## src/rtl/pipelined_add_sub_pkg.sv

```systemverilog
// ---------------------------------------------------------------------------
// pipelined_add_sub_pkg
// Shared definitions for the pipelined adder/subtracter and the ALU decoder.
//   OP_ADD / OP_SUB : encoding of the 'sub' operation select bit.
// ---------------------------------------------------------------------------
package pipelined_add_sub_pkg;

    typedef logic op_t;

    localparam op_t OP_ADD = 1'b0;
    localparam op_t OP_SUB = 1'b1;

endpackage

```

## src/rtl/pipelined_add_sub_chunk_adder.sv

```systemverilog
// ---------------------------------------------------------------------------
// chunk_adder
// Combinational CHUNK-bit ripple-carry adder used once per pipeline stage.
// Ports:
//   i_a, i_b    : CHUNK-bit addends
//   i_c_in      : carry into bit 0
//   o_sum       : CHUNK-bit sum
//   o_c_out     : carry out of the top bit
//   o_c_msb_in  : carry into the top bit (signed-overflow detection)
// ---------------------------------------------------------------------------
module chunk_adder #(
    parameter int CHUNK = 8
) (
    input  logic [CHUNK-1:0] i_a,
    input  logic [CHUNK-1:0] i_b,
    input  logic             i_c_in,
    output logic [CHUNK-1:0] o_sum,
    output logic             o_c_out,
    output logic             o_c_msb_in
);

    logic [CHUNK:0] w_carry;

    always_comb begin
        w_carry    = '0;
        o_sum      = '0;
        w_carry[0] = i_c_in;
        for (int i = 0; i < CHUNK; i++) begin
            o_sum[i]       = i_a[i] ^ i_b[i] ^ w_carry[i];
            w_carry[i + 1] = (i_a[i] & i_b[i]) | (w_carry[i] & (i_a[i] ^ i_b[i]));
        end
    end

    assign o_c_out    = w_carry[CHUNK];
    assign o_c_msb_in = w_carry[CHUNK-1];

endmodule

```

## src/rtl/pipelined_add_sub.sv

```systemverilog
// ---------------------------------------------------------------------------
// pipelined_add_sub
// Pipelined WIDTH-bit two's-complement adder/subtracter. The operands are cut
// into STAGES chunks of CHUNK bits; stage k adds chunk k and passes its carry
// to stage k+1. Latency is STAGES cycles, throughput one result per cycle.
// Ports:
//   clk, rst             : clock, asynchronous active-high reset
//   in_valid / in_ready  : operand handshake (in_ready = ~out_valid | out_ready)
//   a, b, sub            : operands and operation (OP_ADD / OP_SUB)
//   out_valid / out_ready: result handshake
//   result               : a +/- b modulo 2^WIDTH
//   carry                : carry out of MSB (for subtraction 1 = no borrow)
//   overflow             : signed overflow
//   zero                 : result == 0
// ---------------------------------------------------------------------------
module pipelined_add_sub
    import pipelined_add_sub_pkg::*;
#(
    parameter int WIDTH  = 32,
    parameter int STAGES = 4
) (
    input  logic             clk,
    input  logic             rst,
    input  logic             in_valid,
    output logic             in_ready,
    input  logic [WIDTH-1:0] a,
    input  logic [WIDTH-1:0] b,
    input  logic             sub,
    output logic             out_valid,
    input  logic             out_ready,
    output logic [WIDTH-1:0] result,
    output logic             carry,
    output logic             overflow,
    output logic             zero
);

    localparam int CHUNK = WIDTH / STAGES;

    logic             w_advance;
    logic [WIDTH-1:0] w_b_eff;
    logic             w_c_in0;

    // The whole pipe moves as one: a stalled output freezes every stage, so
    // bubbles are kept in place rather than squeezed out.
    assign w_advance = ~out_valid | out_ready;
    assign in_ready  = w_advance;

    // a - b is computed as a + ~b + 1, the +1 entering as carry into chunk 0.
    assign w_b_eff = (sub == OP_SUB) ? ~b : b;
    assign w_c_in0 = (sub == OP_SUB);

    for (genvar gi = 0; gi < STAGES; gi++) begin : g_stage
        // Operand bits still pending at this stage (this chunk and above) and
        // result bits assembled once this stage has added its chunk.
        localparam int IN_W  = WIDTH - gi * CHUNK;
        localparam int SUM_W = (gi + 1) * CHUNK;

        logic [IN_W-1:0]  w_a_in;
        logic [IN_W-1:0]  w_b_in;
        logic             w_c_in;
        logic             w_v_in;
        logic [CHUNK-1:0] w_sum_chunk;
        logic             w_c_out;
        logic [SUM_W-1:0] w_sum_next;

        logic             r_v;
        logic             r_c;
        logic [SUM_W-1:0] r_sum;

        if (gi == 0) begin : g_first
            assign w_a_in     = a;
            assign w_b_in     = w_b_eff;
            assign w_c_in     = w_c_in0;
            assign w_v_in     = in_valid;
            assign w_sum_next = w_sum_chunk;
        end else begin : g_next
            assign w_a_in     = g_stage[gi-1].g_fwd.r_a;
            assign w_b_in     = g_stage[gi-1].g_fwd.r_b;
            assign w_c_in     = g_stage[gi-1].r_c;
            assign w_v_in     = g_stage[gi-1].r_v;
            assign w_sum_next = {w_sum_chunk, g_stage[gi-1].r_sum};
        end

        always_ff @(posedge clk or posedge rst) begin
            if (rst) begin
                r_v   <= 1'b0;
                r_c   <= 1'b0;
                r_sum <= '0;
            end else if (w_advance) begin
                r_v   <= w_v_in;
                r_c   <= w_c_out;
                r_sum <= w_sum_next;
            end
        end

        if (gi < STAGES - 1) begin : g_fwd
            // Upper operand chunks travel alongside the partial sum.
            logic             w_c_msb_unused;
            logic [IN_W-CHUNK-1:0] r_a;
            logic [IN_W-CHUNK-1:0] r_b;

            chunk_adder #(.CHUNK(CHUNK)) u_chunk (
                .i_a        (w_a_in[CHUNK-1:0]),
                .i_b        (w_b_in[CHUNK-1:0]),
                .i_c_in     (w_c_in),
                .o_sum      (w_sum_chunk),
                .o_c_out    (w_c_out),
                .o_c_msb_in (w_c_msb_unused)
            );

            always_ff @(posedge clk or posedge rst) begin
                if (rst) begin
                    r_a <= '0;
                    r_b <= '0;
                end else if (w_advance) begin
                    r_a <= w_a_in[IN_W-1:CHUNK];
                    r_b <= w_b_in[IN_W-1:CHUNK];
                end
            end
        end else begin : g_last
            // Final chunk holds the MSB, so the flags are formed here.
            logic w_c_msb_in;
            logic r_ovf;
            logic r_zero;

            chunk_adder #(.CHUNK(CHUNK)) u_chunk (
                .i_a        (w_a_in[CHUNK-1:0]),
                .i_b        (w_b_in[CHUNK-1:0]),
                .i_c_in     (w_c_in),
                .o_sum      (w_sum_chunk),
                .o_c_out    (w_c_out),
                .o_c_msb_in (w_c_msb_in)
            );

            always_ff @(posedge clk or posedge rst) begin
                if (rst) begin
                    r_ovf  <= 1'b0;
                    r_zero <= 1'b0;
                end else if (w_advance) begin
                    r_ovf  <= w_c_msb_in ^ w_c_out;
                    r_zero <= (w_sum_next == '0);
                end
            end
        end
    end

    assign out_valid = g_stage[STAGES-1].r_v;
    assign result    = g_stage[STAGES-1].r_sum;
    assign carry     = g_stage[STAGES-1].r_c;
    assign overflow  = g_stage[STAGES-1].g_last.r_ovf;
    assign zero      = g_stage[STAGES-1].g_last.r_zero;

endmodule
```

## config.mk

```make
export PLATFORM = ihp-sg13g2
export DESIGN_NAME = pipelined_add_sub
export DESIGN_NICKNAME = d
export VERILOG_FILES = /design/src/rtl/pipelined_add_sub_pkg.sv /design/src/rtl/pipelined_add_sub_chunk_adder.sv /design/src/rtl/pipelined_add_sub.sv
export SDC_FILE = /design/constraint.sdc
export NUM_CORES = 1
export LEC_CHECK = 0
export BUFFER_PORTS_ARGS = -buffer_cell sg13g2_buf_2
export CORE_MARGIN = 24
export CORE_UTILIZATION = 58
export CTS_CLUSTER_DIAMETER = 120
export DETAILED_ROUTE_END_ITERATION = 7
export PLACE_DENSITY_LB_ADDON = 0.3
export SLEW_MARGIN = 5
export SYNTH_ARGS = -nofsm -noshare
export SYNTH_HDL_FRONTEND = slang
export SYNTH_HIERARCHICAL = 1
export SYNTH_SLANG_ARGS = --single-unit
```

## constraint.sdc

```tcl
create_clock -name clk -period 4.49 [get_ports clk]
set_input_delay 0.6735 -clock clk [delete_from_list [all_inputs] [get_ports clk]]
set_output_delay 0.6735 -clock clk [all_outputs]
set_load 0.1 [all_outputs]
```

## ihp-sg13g2_excerpts/config.mk

```make
# Some lines of ihp-sg13g2/config.mk
# A value set with ?= is a default, which the design's own settings replace.
export DONT_USE_CELLS += \
sg13g2_lgcp_1 \
sg13g2_sighold \
sg13g2_slgcp_1 \
sg13g2_dfrbp_2
export CORE_MARGIN ?= 17.5
export PLACE_DENSITY ?= 0.65
export MIN_ROUTING_LAYER    ?= Metal2
export MAX_ROUTING_LAYER    ?= Metal5
```

## ihp-sg13g2_excerpts/tech.lef

```lef
# Some lines of ihp-sg13g2/lef/sg13g2_tech.lef
LAYER Metal2
  TYPE ROUTING ;
  DIRECTION VERTICAL ;
  PITCH 0.48 ;
  WIDTH 0.20 ;
END Metal2
LAYER Metal3
  TYPE ROUTING ;
  DIRECTION HORIZONTAL ;
  PITCH 0.42 ;
  WIDTH 0.20 ;
END Metal3
LAYER Metal4
  TYPE ROUTING ;
  DIRECTION VERTICAL ;
  PITCH 0.48 ;
  WIDTH 0.20 ;
END Metal4
LAYER Metal5
  TYPE ROUTING ;
  DIRECTION HORIZONTAL ;
  PITCH 0.42 ;
  WIDTH 0.20 ;
END Metal5
# Some lines of ihp-sg13g2/lef/sg13g2_stdcell.lef
SITE CoreSite
  CLASS CORE ;
  SIZE 0.48 BY 3.78 ;
END CoreSite
```

## ihp-sg13g2_excerpts/setRC.tcl

```tcl
# Some lines of ihp-sg13g2/setRC.tcl
# Resistance in kohm and capacitance in pF, per um of wire. Final timing uses extracted values instead.
set_layer_rc -layer Metal2 -resistance 2.53519E-03 -capacitance 1.69121E-04
set_layer_rc -layer Metal3 -resistance 1.54329E-03 -capacitance 1.82832E-04
set_layer_rc -layer Metal4 -resistance 6.31424E-04 -capacitance 1.66454E-04
set_layer_rc -layer Metal5 -resistance 6.84051E-04 -capacitance 8.57431E-05
set_wire_rc -signal -resistance 2.07259E-03 -capacitance 1.73072E-04
set_wire_rc -clock -resistance 2.48603E-03 -capacitance 1.44812E-04
```

## ihp-sg13g2_excerpts/cells.lib

```liberty
/* An excerpt, not the whole library; the values are those that the flow read. It holds, for a
   selection of cell families, the type with the most total area after synthesis (run 1). It also
   covers part of the worst setup path after synthesis (run 1). Some of that path's arcs have their
   delay table, in full. Where several tables fit an arc's edges, the slowest sets its delay; tables
   that set no delay on this path are left out. The other tables are samples, cut to their first
   index points. Other cells, attributes and tables are omitted. */
/* ihp-sg13g2/lib/sg13g2_stdcell_typ_1p20V_25C.lib */
library (sg13g2_stdcell_typ_1p20V_25C) {
  delay_model : table_lookup;
  capacitive_load_unit (1,pf);
  leakage_power_unit : "1pW";
  time_unit : "1ns";
  voltage_unit : "1V";
  nom_temperature : 25;
  nom_voltage : 1.2;
  operating_conditions (sg13g2_stdcell_typ_1p20V_25C) {
    process : 1;
    temperature : 25;
    voltage : 1.2;
  }
  lu_table_template (TIMING_DELAY_7x7ds1) {
    variable_1 : input_net_transition;
    variable_2 : total_output_net_capacitance;
  }
  power_lut_template (passive_POWER_7x1ds1) {
    variable_1 : input_transition_time;
  }
  cell (sg13g2_a21oi_1) {
    area : 9.072;
    pin (Y) {
      direction : "output";
      function : "!((A1*A2)+B1)";
      timing () {
        related_pin : "B1";
        timing_sense : negative_unate;
        timing_type : combinational;
        when : "(A1 * !A2)";
        cell_fall (TIMING_DELAY_7x7ds1) {
          index_1 ("0.0186, 0.0966, 0.174, 0.3294, 0.6408, 1.263, 2.5074");
          index_2 ("0.001, 0.0234, 0.039, 0.0648, 0.108, 0.18, 0.3");
          values ( \
            "0.0222611, 0.0743531, 0.10908, 0.166455, 0.262454, 0.422416, 0.68893", \
            "0.0440485, 0.120523, 0.158282, 0.216673, 0.31273, 0.47274, 0.739557", \
            "0.0556424, 0.155019, 0.199287, 0.263072, 0.361697, 0.521813, 0.78804", \
            "0.0705636, 0.206756, 0.263456, 0.340963, 0.451861, 0.618426, 0.885465", \
            "0.0902977, 0.282609, 0.35997, 0.462048, 0.600134, 0.793414, 1.07854", \
            "0.11463, 0.387467, 0.498386, 0.638619, 0.826027, 1.07259, 1.41312", \
            "0.142128, 0.521548, 0.682962, 0.887897, 1.14802, 1.48885, 1.93339" \
          );
        }
      }
    }
    pin (A1) {
      direction : "input";
      capacitance : 0.00301392;
      rise_capacitance : 0.00298592;
      fall_capacitance : 0.00304192;
    }
    pin (A2) {
      direction : "input";
      capacitance : 0.00304949;
      rise_capacitance : 0.00309582;
      fall_capacitance : 0.00300316;
    }
    pin (B1) {
      direction : "input";
      capacitance : 0.00287829;
      rise_capacitance : 0.0029488;
      fall_capacitance : 0.00280779;
    }
  }
  cell (sg13g2_buf_16) {
    area : 45.36;
    cell_leakage_power : 1385.39;
    pin (X) {
      direction : "output";
      function : "A";
    }
    pin (A) {
      direction : "input";
      capacitance : 0.0170499;
      rise_capacitance : 0.0173358;
      fall_capacitance : 0.016764;
    }
  }
  cell (sg13g2_dfrbpq_1) {
    area : 48.9888;
    cell_leakage_power : 510.516;
    pin (Q) {
      direction : "output";
      function : "IQ";
    }
    pin (CLK) {
      direction : "input";
      capacitance : 0.00276968;
      rise_capacitance : 0.00296935;
      fall_capacitance : 0.00253673;
      internal_power () {
        rise_power (passive_POWER_7x1ds1) {
          index_1 ("0.0186, 0.0966");
          values ( \
            "0.0110468, 0.0106605" \
          );
        }
      }
    }
    pin (D) {
      direction : "input";
      capacitance : 0.00141962;
      rise_capacitance : 0.00140953;
      fall_capacitance : 0.00142972;
    }
    pin (RESET_B) {
      direction : "input";
      capacitance : 0.00508666;
      rise_capacitance : 0.00509659;
      fall_capacitance : 0.00507838;
    }
    ff (IQ,IQN) {
      clear : "RESET_B'";
      clocked_on : "CLK";
      next_state : "D";
    }
  }
  cell (sg13g2_mux2_1) {
    area : 18.144;
    cell_leakage_power : 246.339;
    pin (X) {
      direction : "output";
      function : "(!S*A0)+(S*A1)";
      timing () {
        related_pin : "A1";
        timing_sense : positive_unate;
        timing_type : combinational;
        cell_fall (TIMING_DELAY_7x7ds1) {
          index_1 ("0.0186, 0.0966, 0.174, 0.3294, 0.6408, 1.263, 2.5074");
          index_2 ("0.001, 0.0234, 0.039, 0.0648, 0.108, 0.18, 0.3");
          values ( \
            "0.0969935, 0.171768, 0.209285, 0.267736, 0.364094, 0.52397, 0.790293", \
            "0.128675, 0.204437, 0.242149, 0.300674, 0.397011, 0.557194, 0.823168", \
            "0.152699, 0.230586, 0.268573, 0.327502, 0.423945, 0.58401, 0.850178", \
            "0.188545, 0.271794, 0.310339, 0.370033, 0.467021, 0.627078, 0.893433", \
            "0.239042, 0.332715, 0.372456, 0.432614, 0.529993, 0.690466, 0.957403", \
            "0.306832, 0.41617, 0.459313, 0.521213, 0.618894, 0.779639, 1.04617", \
            "0.400154, 0.532625, 0.581955, 0.649399, 0.748703, 0.910653, 1.17651" \
          );
        }
      }
    }
    pin (A0) {
      direction : "input";
      capacitance : 0.00278055;
      rise_capacitance : 0.00282301;
      fall_capacitance : 0.00273808;
    }
    pin (A1) {
      direction : "input";
      capacitance : 0.00288461;
      rise_capacitance : 0.0029269;
      fall_capacitance : 0.00284232;
    }
    pin (S) {
      direction : "input";
      capacitance : 0.00505031;
      rise_capacitance : 0.00509659;
      fall_capacitance : 0.00500403;
    }
  }
  cell (sg13g2_nor2_1) {
    area : 7.2576;
    cell_leakage_power : 82.9235;
    pin (Y) {
      direction : "output";
      function : "!(A+B)";
    }
    pin (A) {
      direction : "input";
      capacitance : 0.00304068;
      rise_capacitance : 0.00301218;
      fall_capacitance : 0.00306918;
    }
    pin (B) {
      direction : "input";
      capacitance : 0.00291906;
      rise_capacitance : 0.00299277;
      fall_capacitance : 0.00284534;
    }
  }
  cell (sg13g2_o21ai_1) {
    area : 9.072;
    pin (Y) {
      direction : "output";
      function : "!((A1+A2)*B1)";
      timing () {
        related_pin : "A2";
        timing_sense : negative_unate;
        timing_type : combinational;
        cell_rise (TIMING_DELAY_7x7ds1) {
          index_1 ("0.0186, 0.0966, 0.174, 0.3294, 0.6408, 1.263, 2.5074");
          index_2 ("0.001, 0.0234, 0.039, 0.0648, 0.108, 0.18, 0.3");
          values ( \
            "0.0584838, 0.216364, 0.323736, 0.501108, 0.797254, 1.29094, 2.11355", \
            "0.0878974, 0.251992, 0.359716, 0.537206, 0.834034, 1.32767, 2.1505", \
            "0.108542, 0.286795, 0.394957, 0.572486, 0.869307, 1.3633, 2.186", \
            "0.138326, 0.351492, 0.466028, 0.646014, 0.942668, 1.43697, 2.25916", \
            "0.182284, 0.454787, 0.590403, 0.787454, 1.09313, 1.58775, 2.4096", \
            "0.246029, 0.602823, 0.773941, 1.01491, 1.36082, 1.8818, 2.7062", \
            "0.341258, 0.812032, 1.03885, 1.34698, 1.78162, 2.39048, 3.28783" \
          );
        }
      }
    }
    pin (A1) {
      direction : "input";
      capacitance : 0.00337155;
      rise_capacitance : 0.00346418;
      fall_capacitance : 0.00327892;
    }
    pin (A2) {
      direction : "input";
      capacitance : 0.0033406;
      rise_capacitance : 0.00352754;
      fall_capacitance : 0.00315366;
    }
    pin (B1) {
      direction : "input";
      capacitance : 0.00320963;
      rise_capacitance : 0.00329962;
      fall_capacitance : 0.00311964;
    }
  }
  cell (sg13g2_xnor2_1) {
    area : 14.5152;
    cell_leakage_power : 194.767;
    pin (Y) {
      direction : "output";
      function : "!(A^B)";
    }
    pin (A) {
      direction : "input";
      capacitance : 0.00562179;
      rise_capacitance : 0.00565498;
      fall_capacitance : 0.0055886;
    }
    pin (B) {
      direction : "input";
      capacitance : 0.00508831;
      rise_capacitance : 0.00510961;
      fall_capacitance : 0.00506701;
    }
  }
}
```

-- Cells and area after synthesis (run 1), for the excerpt's cell types
- cells by type (library cell ; count ; area (um^2)):
    dfrbpq_1 ; 186 ; 9111.9
    mux2_1 ; 160 ; 2903.0
    xnor2_1 ; 73 ; 1059.6
    buf_16 ; 12 ; 544.3
    nor2_1 ; 62 ; 450.0
    a21oi_1 ; 49 ; 444.5
    o21ai_1 ; 12 ; 108.9
    types not in the excerpt (22) ; 137 ; 1580.0
    total ; 691 ; 16202.3

-- Worst setup path after synthesis (run 1), arc by arc
OpenSTA, ideal clock, no wires.
- path kind: input to register
- input arrival: 0.6735 ns
- arc by arc (library cell ; arc ; edge in and out ; slew at the input (ns) ; load (pF) ; arc delay (ns)):
    buf_2 ; A->X ; rise->rise ; 0.0000 ; 0.0229 ; 0.0805
    buf_4 ; A->X ; rise->rise ; 0.0570 ; 0.0573 ; 0.1377
    xor2_1 ; A->X ; rise->rise ; 0.0733 ; 0.0147 ; 0.1792
    a21oi_1 ; B1->Y ; rise->fall ; 0.1500 ; 0.0054 ; 0.0702
    o21ai_1 ; A2->Y ; fall->rise ; 0.0585 ; 0.0061 ; 0.1104
    nand2b_1 ; B->Y ; rise->fall ; 0.1012 ; 0.0086 ; 0.0986
    a21oi_1 ; A2->Y ; fall->rise ; 0.0703 ; 0.0086 ; 0.1196
    a21oi_1 ; A1->Y ; rise->fall ; 0.1018 ; 0.0051 ; 0.0896
    xnor2_1 ; B->Y ; fall->fall ; 0.0632 ; 0.0028 ; 0.0979
    mux2_1 ; A1->X ; fall->fall ; 0.0426 ; 0.0014 ; 0.1082
- arrival time: 1.7654 ns
- required time: 4.3682 ns
- setup slack: 2.6028 ns

==> results of run 1 <==
kinds of logic (layout without fill, tap and decap cells):
group | after synthesis | after routing
flip-flops | 186 | 186
buffers and inverters | 37 | 234
AND/OR/NAND/NOR | 126 | 126
XOR/XNOR | 97 | 97
AO/OA/AOI/OAI | 85 | 85
multiplexers | 160 | 160
cells in the mapped netlist:
| library cell | n |
|---|---|
| nand3b_1 | 4 |
| nor2b_1 | 4 |
| nand2_1 | 4 |
| buf_2 | 3 |
| a221oi_1 | 4 |
| dfrbpq_1 | 186 |
| inv_1 | 9 |
| a21oi_2 | 4 |
| xnor2_1 | 73 |
| and2_1 | 8 |
| nand2b_1 | 5 |
| nand4_1 | 2 |
| nor3_1 | 8 |
| nand3_1 | 4 |
| a21oi_1 | 49 |
| or2_2 | 4 |
| nor2_1 | 62 |
| buf_4 | 9 |
| o21ai_1 | 12 |
| xor2_1 | 24 |
| buf_8 | 4 |
| nor2_2 | 4 |
| a22oi_1 | 8 |
| mux2_1 | 160 |
| nand2b_2 | 1 |
| a21o_1 | 8 |
| or2_1 | 8 |
| buf_16 | 12 |
| nor4_1 | 8 |
layout make-up:
type                            instances  area (sq um)
Inverter                                9          49.0
Sequential cell                       186          9110
Clock buffer                           49          1500
Timing Repair Buffer                  170          1420
Fill cell                            1203          8780
Multi-Input combinational cell        468          6250
Clock inverter                          6          32.7
state kept, by name, indices dropped and copies added (netlist names):
| signal | count |
|---|---|
| g_stage.r_sum | 48 |
| result | 32 |
| g_stage.g_fwd.r_b | 48 |
| overflow | 1 |
| g_stage.r_v | 3 |
| zero | 1 |
| out_valid | 1 |
| g_stage.r_c | 3 |
| carry | 1 |
| g_stage.g_fwd.r_a | 48 |
where the power goes:
| part | switching, mW | internal, mW |
|---|---|---|
| Sequential | 0.357 | 3.25 |
| Clock | 0.500 | 1.06 |
| Combinational | 1.22 | 0.994 |
metal layers:
metal   GRT usage, %  wire length, microns  up-vias
Metal5             0                     0        -
Metal4         0.144                   513        0
Metal3          10.8                 10100       43
Metal2          18.8                 13800     2402
Metal1             -                     -     2936
how the worst min path moves through the flow:
stage / endpoint / depth (start not counted) / slack, ns
2_1_floorplan: out_valid / 1 / 0.26
3_3_place_gp: out_valid / 1 / 0.27
3_5_place_dp: out_valid / 1 / 0.28
4_1_cts: out_valid / 1 / 0.28
5_1_grt: out_valid / 1 / 0.29
6_report: out_valid / 1 / 0.29
stage by stage:
step / power [mW] / utilization, % / setup slack (ns) / instance area (sq um) / hold slack, ns
final: 7.38 / 67.6 / 2.43 / 18400 / 0.292
after global routing: 7.71 / 67.6 / 2.30 / 18400 / 0.291
after CTS: 7.43 / 67.6 / 2.41 / 18400 / 0.283
after detailed placement: 5.86 / 62.0 / 2.02 / 16800 / 0.282
after global placement: 5.77 / 62.0 / 2.10 / 16800 / 0.273
after floorplan: 5.53 / - / 0.452 / 16200 / 0.263
==> Flow_metrics.wiki, run 1 <==
{| class="wikitable"
! Metric !! Value
|-
| Worst-case clock skew || 0.00447 ns
|-
| Cell with the largest stage delay on the worst path || buf_1
|-
| Standard-cell row count || 43
|-
| Start point of the worst min-delay path || g_stage[2].r_v
|-
| Most frequent cells in the layout || dfrbpq_1 (186), mux2_1 (160), buf_2 (105)
|-
| Number of hold violations in the final report || 0
|-
| Number of vias after detailed routing || approximately 5.4k
|-
| Hold Buf Count CTS || 0
|-
| Pins Over Slew Limit || 0
|-
| Clock tree from TritonCTS || built
|-
| Sum of negative setup slack || 0 ns
|-
| Area share of and/or/nand/nor cells after synthesis || between 6 and 7%
|-
| Post-route antenna net violation count || 0
|-
| Combinational family with the most area after synthesis || multiplexers
|-
| Total of cells resized after clock tree synthesis || 0
|-
| Number of antenna violations at the first check in global routing || 0
|-
| Type of element capturing the critical path || flop
|-
| Final weighted congestion in routability-driven placement || 0.509
|-
| Buffer and inverter count on the worst path || 7
|-
| Crit path launch type || input port
|-
| Number of synthesis warnings || 7
|-
| Core region area || around 27000 sq um
|-
| Global-route usage over all layers || about 7.2%
|-
| Remaining global-route overflow || 0
|-
| Sinks on Clock Net || 186
|-
| Final standard cell count with taps included and fillers excluded || 888
|-
| Router iterations before antenna repair || 4
|-
| Layout cell share with drive strength beyond 1 || a little under a fifth
|-
| PD cells || 402 nW/um^2
|-
| Starting utilization of the core area || roughly three fifths
|-
| Sequential cell area fraction in the yosys report || 56.2%
|-
| VDD IR-drop max || around 6.5 mV
|-
| Cell count after synthesis || just under 700
|-
| Largest net degree at the start of global routing || 17
|-
| Max-capacitance violation count || 0
|-
| Detailed Route Iter0 Violations || 220
|-
| Slew of the pin with the lowest slew margin || 0.274 ns
|-
| Synth area leader || dfrbpq_1
|-
| Worst setup path class || input port to flop
|-
| Number of gates on the worst path with buffers counted || 9
|-
| Final period utilization || 45.8%
|-
| Net count reported at finish || 953
|-
| Setup violation total in the final timing report || 0
|-
| R2R Setup Slk || 2.61 ns
|-
| Largest stage delay, worst path || 0.24 ns
|-
| Reported leakage power || ~700 nW
|-
| Origin of the critical flop-to-flop path || out_valid
|-
| CP cell instances || buf_2 -> nand2b_2 -> buf_1 -> buf_1 -> buf_1 -> buf_1 -> buf_1 -> buf_1 -> mux2_1
|-
| Mean Syn Cell Area || around 23 sq um
|-
| Start point of the critical path || out_ready
|-
| Register-to-Register Path Depth || 8
|-
| Share of the synthesized area in the top cell type || between 50% and 60%
|-
| Maximum buffer depth of the clock tree || 3
|-
| Highest attainable clock frequency || 486 MHz
|-
| Pins over their fanout limit || 1
|-
| Required time of the critical path || about 4.7 ns
|-
| Clock root cell || buf_8
|-
| Mux contribution to synthesized area || between 10% and 20%
|-
| Synthesized netlist net count || 760
|-
| DRC violations left || 0
|-
| Netlist Area Pre-Place || about 16000 sq um
|-
| Largest cells by area after synthesis || dfrbpq_1 (56%), mux2_1 (18%), xnor2_1 (6.5%), buf_16 (3.4%), nor2_1 (2.8%)
|-
| Number of buffers added by the clock tree synthesis step || 49
|-
| Area added between synthesis and finish || 13.4%
|-
| CP delay by family, top || buffers and inverters
|-
| # IOs || 106
|-
| Total number of tap cells || 0
|-
| Width of the die || 215 microns
|-
| Average via count per standard cell || 6.06
|-
| Most frequent standard cell in the layout excluding fill and tap cells || dfrbpq_1
|-
| Highest net fanout along the worst path || 8
|-
| Cell Count Post-Placement || 833
|-
| Clock-pin slew of the registers on the worst-case setup and hold paths || 0.03 ns
|-
| Floorplan die area || 46300 sq um
|-
| Later-pin clock latency in the skew report || between 0.3 and 0.4 ns
|-
| Die Y || approximately 220 microns
|-
| H-tree levels || 5
|-
| FF-to-FF End || g_stage[1].g_fwd.r_a[5]
|-
| Max-slew headroom || 89.1%
|-
| Run status || finished with violations
|-
| Data arrival, critical path || 2.31 ns
|-
| Worst hold path class || flop to flop
|-
| Compound-cell area share of the yosys netlist || roughly 5.3%
|-
| Post-DR wirelength/cell || 27.6 microns
|-
| HPWL after DPL || between 15000 and 20000 microns
|-
| Fraction of synthesized cell area in xor and xnor cells || 8.69%
|-
| Buffer count from post-CTS setup fixing || 0
|-
| Final min period || between 2 and 2.5 ns
|-
| Failing checks || fanout limit
|-
| Port-buffer cells || 105
|-
| Via count of the first global-routing pass || 5847
|-
| Number of distinct standard cells referenced by the synthesized netlist || 29
|-
| Most used cell along the critical path || buf_1
|-
| Inserted Diodes || 0
|-
| Total wirelength of the detailed-routed design || around 24000 microns
|-
| Setup repair after global routing missed its margin || false
|-
| Synthesis-stage register bit count || 186
|-
| Wire length of the first global-routing pass || 38800 microns
|-
| Worst setup endpoint || g_stage[1].g_fwd.r_a[5]
|}
(Power assumes the default switching activity.)
==> run 2, diff against run 1 <==
- CORE_UTILIZATION: 58 -> 53
- clock period: 4.49 -> 1.7 ns (I/O delays scaled with it)
==> run 2 against run 1 <==
Net effect: the run still ends with fanout limit unresolved; wire length grew 3.5%; cell count grew 1.9%; total power rose to 2.7 times the previous value; die area up 7.3%; worst hold slack worse by 0.22 ns; sequential share of layout area decreased by 0.56 points; register-to-register slack got worse by 2.5 ns; critical path depth up 1; sequential cell count stayed put.
==> Flow_metrics.wiki, run 2 (synthesis results as in run 1) <==
{| class="wikitable"
! Metric !! Value
|-
| Most used cell along the critical path || a21oi_1
|-
| Starting utilization of the core area || 54.5% (-5.2 points)
|-
| Later-pin clock latency in the skew report || 0.37 ns (about the same)
|-
| Net count reported at finish || 970 (+1.8%)
|-
| Largest net degree at the start of global routing || 17 (unchanged)
|-
| Clock tree from TritonCTS || built
|-
| Final weighted congestion in routability-driven placement || 0.505 (-0.71%)
|-
| Area added between synthesis and finish || 14.7%
|-
| Type of element capturing the critical path || flop
|-
| Slew of the pin with the lowest slew margin || 0.295 ns (+0.0213 ns)
|-
| Failing checks || fanout limit
|-
| Reported leakage power || 846 nW (+22%)
|-
| Run status || finished with violations
|-
| Inserted Diodes || 0 (unchanged)
|-
| Data arrival, critical path || 1.84 ns (-0.47 ns)
|-
| Number of vias after detailed routing || 5508 (+2.4%)
|-
| Number of buffers added by the clock tree synthesis step || 49 (unchanged)
|-
| Worst hold path class || input port to flop
|-
| Layout Utilization || 62.5% (-5.1 points)
|-
| H-tree levels || 5 (unchanged)
|-
| Number of hold violations in the final report || 0 (unchanged)
|-
| Highest attainable clock frequency || roughly 630 MHz
|-
| Floorplan die area || 49700 sq um (+7.3%)
|-
| Setup violation total in the final timing report || 0 (unchanged)
|-
| Maximum buffer depth of the clock tree || 3 (unchanged)
|-
| Combined area of the multi-input logic cells || 6260 sq um (+0.17%)
|-
| Cell with the largest stage delay on the worst path || dfrbpq_1
|-
| Die Y || 223 microns (+3.6%)
|-
| Average via count per standard cell || 6.09 (+0.44%)
|-
| Worst setup path class || flop to flop
|-
| # IOs || 106 (unchanged)
|-
| Worst-case clock skew || 0.00626 ns (+0.00179 ns)
|-
| CP cell instances || a21oi_1 -> o21ai_1 -> nand2b_1 -> a21oi_1 -> a21oi_1 -> xnor2_1 -> nor4_2 -> nand4_1 -> nor2_1 -> mux2_1
|-
| Core region area || 29700 sq um (+9.5%)
|-
| Post-route antenna net violation count || 0 (unchanged)
|-
| Total number of tap cells || 0 (unchanged)
|-
| Max-slew headroom || 88.2% (-0.85 points)
|-
| Remaining global-route overflow || 0 (unchanged)
|-
| DRC violations left || 0 (unchanged)
|-
| Number of antenna violations at the first check in global routing || 0 (unchanged)
|-
| Sinks on Clock Net || 186 (unchanged)
|-
| Crit path launch type || flop
|-
| PD cells || 1060 nW/um^2 (+160%)
|-
| Highest net fanout along the worst path || 5 (-3)
|-
| Detailed Route Iter0 Violations || 210 (-4.5%)
|-
| Required time of the critical path || 1.95 ns (-2.79 ns)
|-
| Max-capacitance violation count || 0 (unchanged)
|-
| Router iterations before antenna repair || 4 (unchanged)
|-
| HPWL after DPL || 19700 microns (+4.1%)
|-
| Flop pwr share || 48.7% (-0.2 points)
|-
| Worst hold-check slack || 0.0753 ns (-0.216 ns)
|-
| Switching Fraction || 28.2% (+0.12 points)
|-
| Most frequent cells in the layout || dfrbpq_1 (185), mux2_1 (160), buf_2 (111)
|-
| Pins over their fanout limit || 1 (unchanged)
|-
| Logic gate share of total power || 30.3% (+0.4 points)
|-
| Final min period || 1.59 ns
|-
| Clock root cell || buf_8
|-
| Standard-cell row count || 45 (+4.7%)
|-
| Filler cells || 1398 (+16%)
|-
| Global-route usage over all layers || 6.90% (-0.33 points)
|-
| Clock-pin slew of the registers on the worst-case setup and hold paths || 0.03 ns (about the same)
|-
| Part of the power in the clock network || 21.0% (about the same)
|-
| Largest stage delay, worst path || 0.24 ns (about the same)
|-
| Wire length of the first global-routing pass || 39700 microns (+2.4%)
|-
| Post-DR wirelength/cell || 28.0 microns (+1.6%)
|-
| Top Registers || g_stage.g_fwd.r_a x48, g_stage.g_fwd.r_b x48, g_stage.r_sum x48
|-
| VDD IR-drop max || 8.91 mV (+36%)
|-
| Total wirelength of the detailed-routed design || 25300 microns (+3.5%)
|-
| Internal || 14.1 mW (+170%)
|-
| Via count of the first global-routing pass || 6023 (+3.0%)
|-
| Most frequent standard cell in the layout excluding fill and tap cells || dfrbpq_1
|-
| Final period utilization || 93.5%
|-
| Layout cell share with drive strength beyond 1 || 19.8% (+0.97 points)
|-
| Flip-flop and latch area || 9110 sq um (about the same)
|-
| Power dissipated by switching net loads || 5.53 mW (+170%)
|-
| Port-buffer cells || 105 (unchanged)
|-
| Width of the die || 223 microns (+3.6%)
|-
| Pins Over Slew Limit || 0 (unchanged)
|}
run 2: cell count changes in the layout (fill, tap and decap cells not counted), sizes merged:
cell / previous run / this run
buf: 219 / 236
run 2: power by group through the flow:
stage | clock (mW) | combinational (mW) | sequential (mW)
after global placement | 0 | 5.80 | 9.53
final | 4.12 | 5.94 | 9.56
after global routing | 4.35 | 6.39 | 9.75
after CTS | 4.17 | 5.94 | 9.59
after detailed placement | 0 | 5.92 | 9.62
after floorplan | 0 | 3.85 | 10.7
run 2: layout make-up:
cell class | count | share of cell area, %
Inverter | 9 | 0.293
Clock inverter | 6 | 0.176
Multi-Input combinational cell | 468 | 33.7
Sequential cell | 186 | 49.0
Timing Repair Buffer | 187 | 8.72
Clock buffer | 49 | 8.09
run 2: final timing paths:
path	slack, ns	from	cells past startpoint	endpoint
min	0.08	a[8]	2	g_stage[0].g_fwd.r_a[0]
max in group asynchronous	0.95	rst	5	result[11]
max reg2reg	0.11	g_stage[2].r_c	10	zero
min reg2reg	0.30	overflow	2	overflow
max	0.11	g_stage[2].r_c	10	zero
min in group asynchronous	0.23	rst	3	g_stage[1].g_fwd.r_b[5]
run 2: timing repair:
action | in CTS | in global routing
endpoints found under the setup margin | 0 | 1
resized for setup | 0 | 2
setup buffers | 0 | 2
hold buffers | 0 | 0
run 2: metal layers:
layer	GRT usage, %	vias up	wire length (microns)
Metal3	10.5	42	10600
Metal2	17.6	2483	14300
Metal1	-	2983	-
Metal4	0.331	0	414
Metal5	0	-	0
run 2: worst max-delay path, delay by kind of cell, from the launching register on:
family           cells  cell delay (ns)
XOR/XNOR             1             0.14
AO/OA/AOI/OAI        4             0.53
multiplexers         1             0.11
AND/OR/NAND/NOR      4             0.46
flip-flops           1             0.24
run 2: stage by stage:
stage / cell area, sq um / instances / power [mW] / setup TNS (ns) / worst slack (ns)
final: 18600 / 905 / 19.6 / 0 / 0.111
after global routing: 18600 / 905 / 20.5 / -0.0311 / -0.0311
after CTS: 18600 / 903 / 19.7 / 0 / 0.0959
after detailed placement: 17000 / 848 / 15.5 / 0 / 0.120
after global placement: 17000 / 848 / 15.3 / 0 / 0.212
after floorplan: 16200 / 691 / 14.5 / 0 / 0.231
==> run 3, diff against run 2 <==
- CELL_PAD_IN_SITES_DETAIL_PLACEMENT: unset -> 0
- CELL_PAD_IN_SITES_GLOBAL_PLACEMENT: unset -> 1
- CORE_UTILIZATION: 53 -> 45
==> run 3 against run 2 <==
Net effect: the run still ends with fanout limit unresolved; fmax grew 0.42%; combinational power shrank 0.8%; global-route usage shrank 0.90 points; register-to-register slack is essentially flat; clock skew grew 0.0021 ns; wire length is essentially flat; critical path type unchanged; largest cell class unchanged.
==> Flow_metrics.wiki, run 3 (synthesis results as in run 1) <==
{| class="wikitable"
! Metric !! Value
|-
| CP cell instances || a22oi_1 -> nand3b_1 -> a21oi_2 -> nor2_2 -> a21o_1 -> xnor2_1 -> nor4_1 -> nand4_1 -> nor2_1 -> mux2_1
|-
| Total number of tap cells || 0 (unchanged)
|-
| Part of the power in the clock network || 21.1% (about the same)
|-
| Width of the die || 238 microns (+6.7%)
|-
| H-tree levels || 5 (unchanged)
|-
| Clock root cell || buf_8
|-
| Average via count per standard cell || 5.98 (-1.8%)
|-
| Final period utilization || 93.1% (-0.39 points)
|-
| Total of cells resized after clock tree synthesis || 0 (unchanged)
|-
| Core region area || 35100 sq um (+18%)
|-
| Clock-pin slew of the registers on the worst-case setup and hold paths || 0.03 ns (about the same)
|-
| Hold Buf Count CTS || 0 (unchanged)
|-
| Logic gate share of total power || 30.2% (about the same)
|-
| Pins Over Slew Limit || 0 (unchanged)
|-
| Largest net degree at the start of global routing || 17 (unchanged)
|-
| Required time of the critical path || 1.95 ns (about the same)
|-
| Die Y || 238 microns (+6.7%)
|-
| Worst hold path class || input port to flop
|-
| Later-pin clock latency in the skew report || 0.37 ns (about the same)
|-
| Global-route usage over all layers || 5.99% (-0.90 points)
|-
| Number of antenna violations at the first check in global routing || 0 (unchanged)
|-
| Remaining global-route overflow || 0 (unchanged)
|-
| Run status || finished with violations
|-
| Detailed Route Iter0 Violations || 201 (-4.3%)
|-
| Metal4 Usage GRT || 0% (-0.33 points)
|-
| Max-capacitance violation count || 0 (unchanged)
|-
| Crit path launch type || flop
|-
| Largest stage delay, worst path || 0.22 ns (-0.02 ns)
|-
| Wire length of the first global-routing pass || 40600 microns (+2.2%)
|-
| Port-buffer cells || 105 (unchanged)
|-
| Net count reported at finish || 975 (+0.52%)
|-
| DRC violations left || 0 (unchanged)
|-
| Metal2 routing resource usage after global routing || 14.7% (-2.9 points)
|-
| Switching Fraction || 27.9% (-0.25 points)
|-
| Type of element capturing the critical path || flop
|-
| Number of buffers added by the clock tree synthesis step || 49 (unchanged)
|-
| # IOs || 106 (unchanged)
|-
| Floorplan die area || 56500 sq um (+14%)
|-
| VDD IR-drop max || 12.3 mV (+38%)
|-
| Router iterations before antenna repair || 4 (unchanged)
|-
| Setup repair after global routing missed its margin || false
|-
| Internal || 14.1 mW (about the same)
|-
| HPWL after DPL || 19900 microns (+0.73%)
|-
| Standard-cell row count || 49 (+8.9%)
|-
| Buffer and inverter count on the worst path || 0 (unchanged)
|-
| Reported leakage power || 1170 nW (+39%)
|-
| Starting utilization of the core area || 46.1% (-8.4 points)
|-
| Layout Utilization || 53.0% (-9.6 points)
|-
| Most frequent standard cell in the layout excluding fill and tap cells || dfrbpq_1
|-
| PD cells || 1050 nW/um^2 (-0.50%)
|-
| Number of hold violations in the final report || 0 (unchanged)
|-
| Metal3 track demand over resource || 9.76% (-0.72 points)
|-
| Final weighted congestion in routability-driven placement || 0.502 (-0.51%)
|-
| Max-slew headroom || 83.2% (-5.0 points)
|-
| Buffer count from post-CTS setup fixing || 0 (unchanged)
|-
| Flip-flop and latch area || 9110 sq um (about the same)
|-
| Total wirelength of the detailed-routed design || 25300 microns (about the same)
|-
| Highest attainable clock frequency || 632 MHz (+0.42%)
|-
| Failing checks || fanout limit
|-
| Final min period || 1.58 ns (-0.00671 ns)
|-
| Number of vias after detailed routing || 5438 (-1.3%)
|-
| Slew of the pin with the lowest slew margin || 0.421 ns (+0.125 ns)
|-
| Setup violation total in the final timing report || 0 (unchanged)
|-
| Layout cell share with drive strength beyond 1 || 20.0% (+0.22 points)
|-
| Sum of negative setup slack || 0 ns (unchanged)
|-
| Clock tree from TritonCTS || built
|-
| Area added between synthesis and finish || 14.8% (about the same)
|-
| Cell with the largest stage delay on the worst path || dfrbpq_1
|-
| Power dissipated by switching net loads || 5.46 mW (-1.3%)
|-
| Post-route antenna net violation count || 0 (unchanged)
|-
| Busiest metal layer after global routing || Metal2
|-
| Worst hold-check slack || 0.0762 ns (+0.000920 ns)
|-
| Combined area of the multi-input logic cells || 6250 sq um (-0.17%)
|-
| Flop pwr share || 48.8% (about the same)
|-
| CP delay by family, top || simple AND/OR/NAND/NOR gates
|-
| Post-DR wirelength/cell || 27.9 microns (-0.49%)
|-
| Inserted Diodes || 0 (unchanged)
|-
| Pins over their fanout limit || 1 (unchanged)
|-
| Worst setup path class || flop to flop
|-
| Maximum buffer depth of the clock tree || 3 (unchanged)
|-
| Highest net fanout along the worst path || 5 (unchanged)
|-
| Top Registers || g_stage.g_fwd.r_a x48, g_stage.g_fwd.r_b x48, g_stage.r_sum x48
|-
| Worst-case clock skew || 0.00833 ns (+0.00207 ns)
|-
| Data arrival, critical path || 1.83 ns (about the same)
|-
| Cell Count Post-Placement || 855 (+0.83%)
|-
| Via count of the first global-routing pass || 6117 (+1.6%)
|-
| Most frequent cells in the layout || dfrbpq_1 (186), mux2_1 (160), buf_2 (115)
|-
| Final standard cell count with taps included and fillers excluded || 910 (+0.55%)
|-
| Sinks on Clock Net || 186 (unchanged)
|-
| Filler cells || 1876 (+34%)
|}
[run 3: path summary, 6_finish.rpt]
kind / startpoint / end / slack, ns / cells after the start
max: g_stage[2].g_fwd.r_a[3] / zero / 0.12 / 10
min: a[19] / g_stage[0].g_fwd.r_a[11] / 0.08 / 2
max reg2reg: g_stage[2].g_fwd.r_a[3] / zero / 0.12 / 10
min reg2reg: g_stage[2].r_v / out_valid / 0.29 / 1
max in group asynchronous: rst / g_stage[0].g_fwd.r_b[19] / 0.73 / 6
min in group asynchronous: rst / g_stage[1].g_fwd.r_a[2] / 0.28 / 3
[run 3: cell type report]
| type | count | share of cell area, % |
|---|---|---|
| clock inverters | 6 | 0.176 |
| flip-flops and latches | 186 | 49.0 |
| repair buffers | 192 | 8.87 |
| multi-input cells | 468 | 33.6 |
| inverters | 9 | 0.293 |
| clock buffers | 49 | 8.09 |
[run 3: per-stage QoR]
| stage | instance area, sq um | setup slack, ns | power [mW] |
|---|---|---|---|
| finish | 18600 | 0.118 | 19.5 |
| global route | 18600 | 0.00521 | 20.5 |
| CTS | 18600 | 0.103 | 19.7 |
| detailed placement | 17100 | 0.128 | 15.5 |
| global placement | 17100 | 0.196 | 15.4 |
| floorplan | 16200 | 0.231 | 14.5 |
[run 3: power groups by stage]
stage          logic, mW  clock network [mW]  registers (mW)
2_1_floorplan       3.85                   0            10.7
3_3_place_gp        5.86                   0            9.54
3_5_place_dp        5.92                   0            9.61
4_1_cts             5.96                4.18            9.57
5_1_grt             6.36                4.36            9.73
6_report            5.89                4.11            9.53
[run 3: layer usage]
metal   up-vias  wire length (microns)
Metal4        0                     65
Metal1     2976                      -
Metal3       21                  11200
Metal2     2441                  14100
Metal5        -                      0
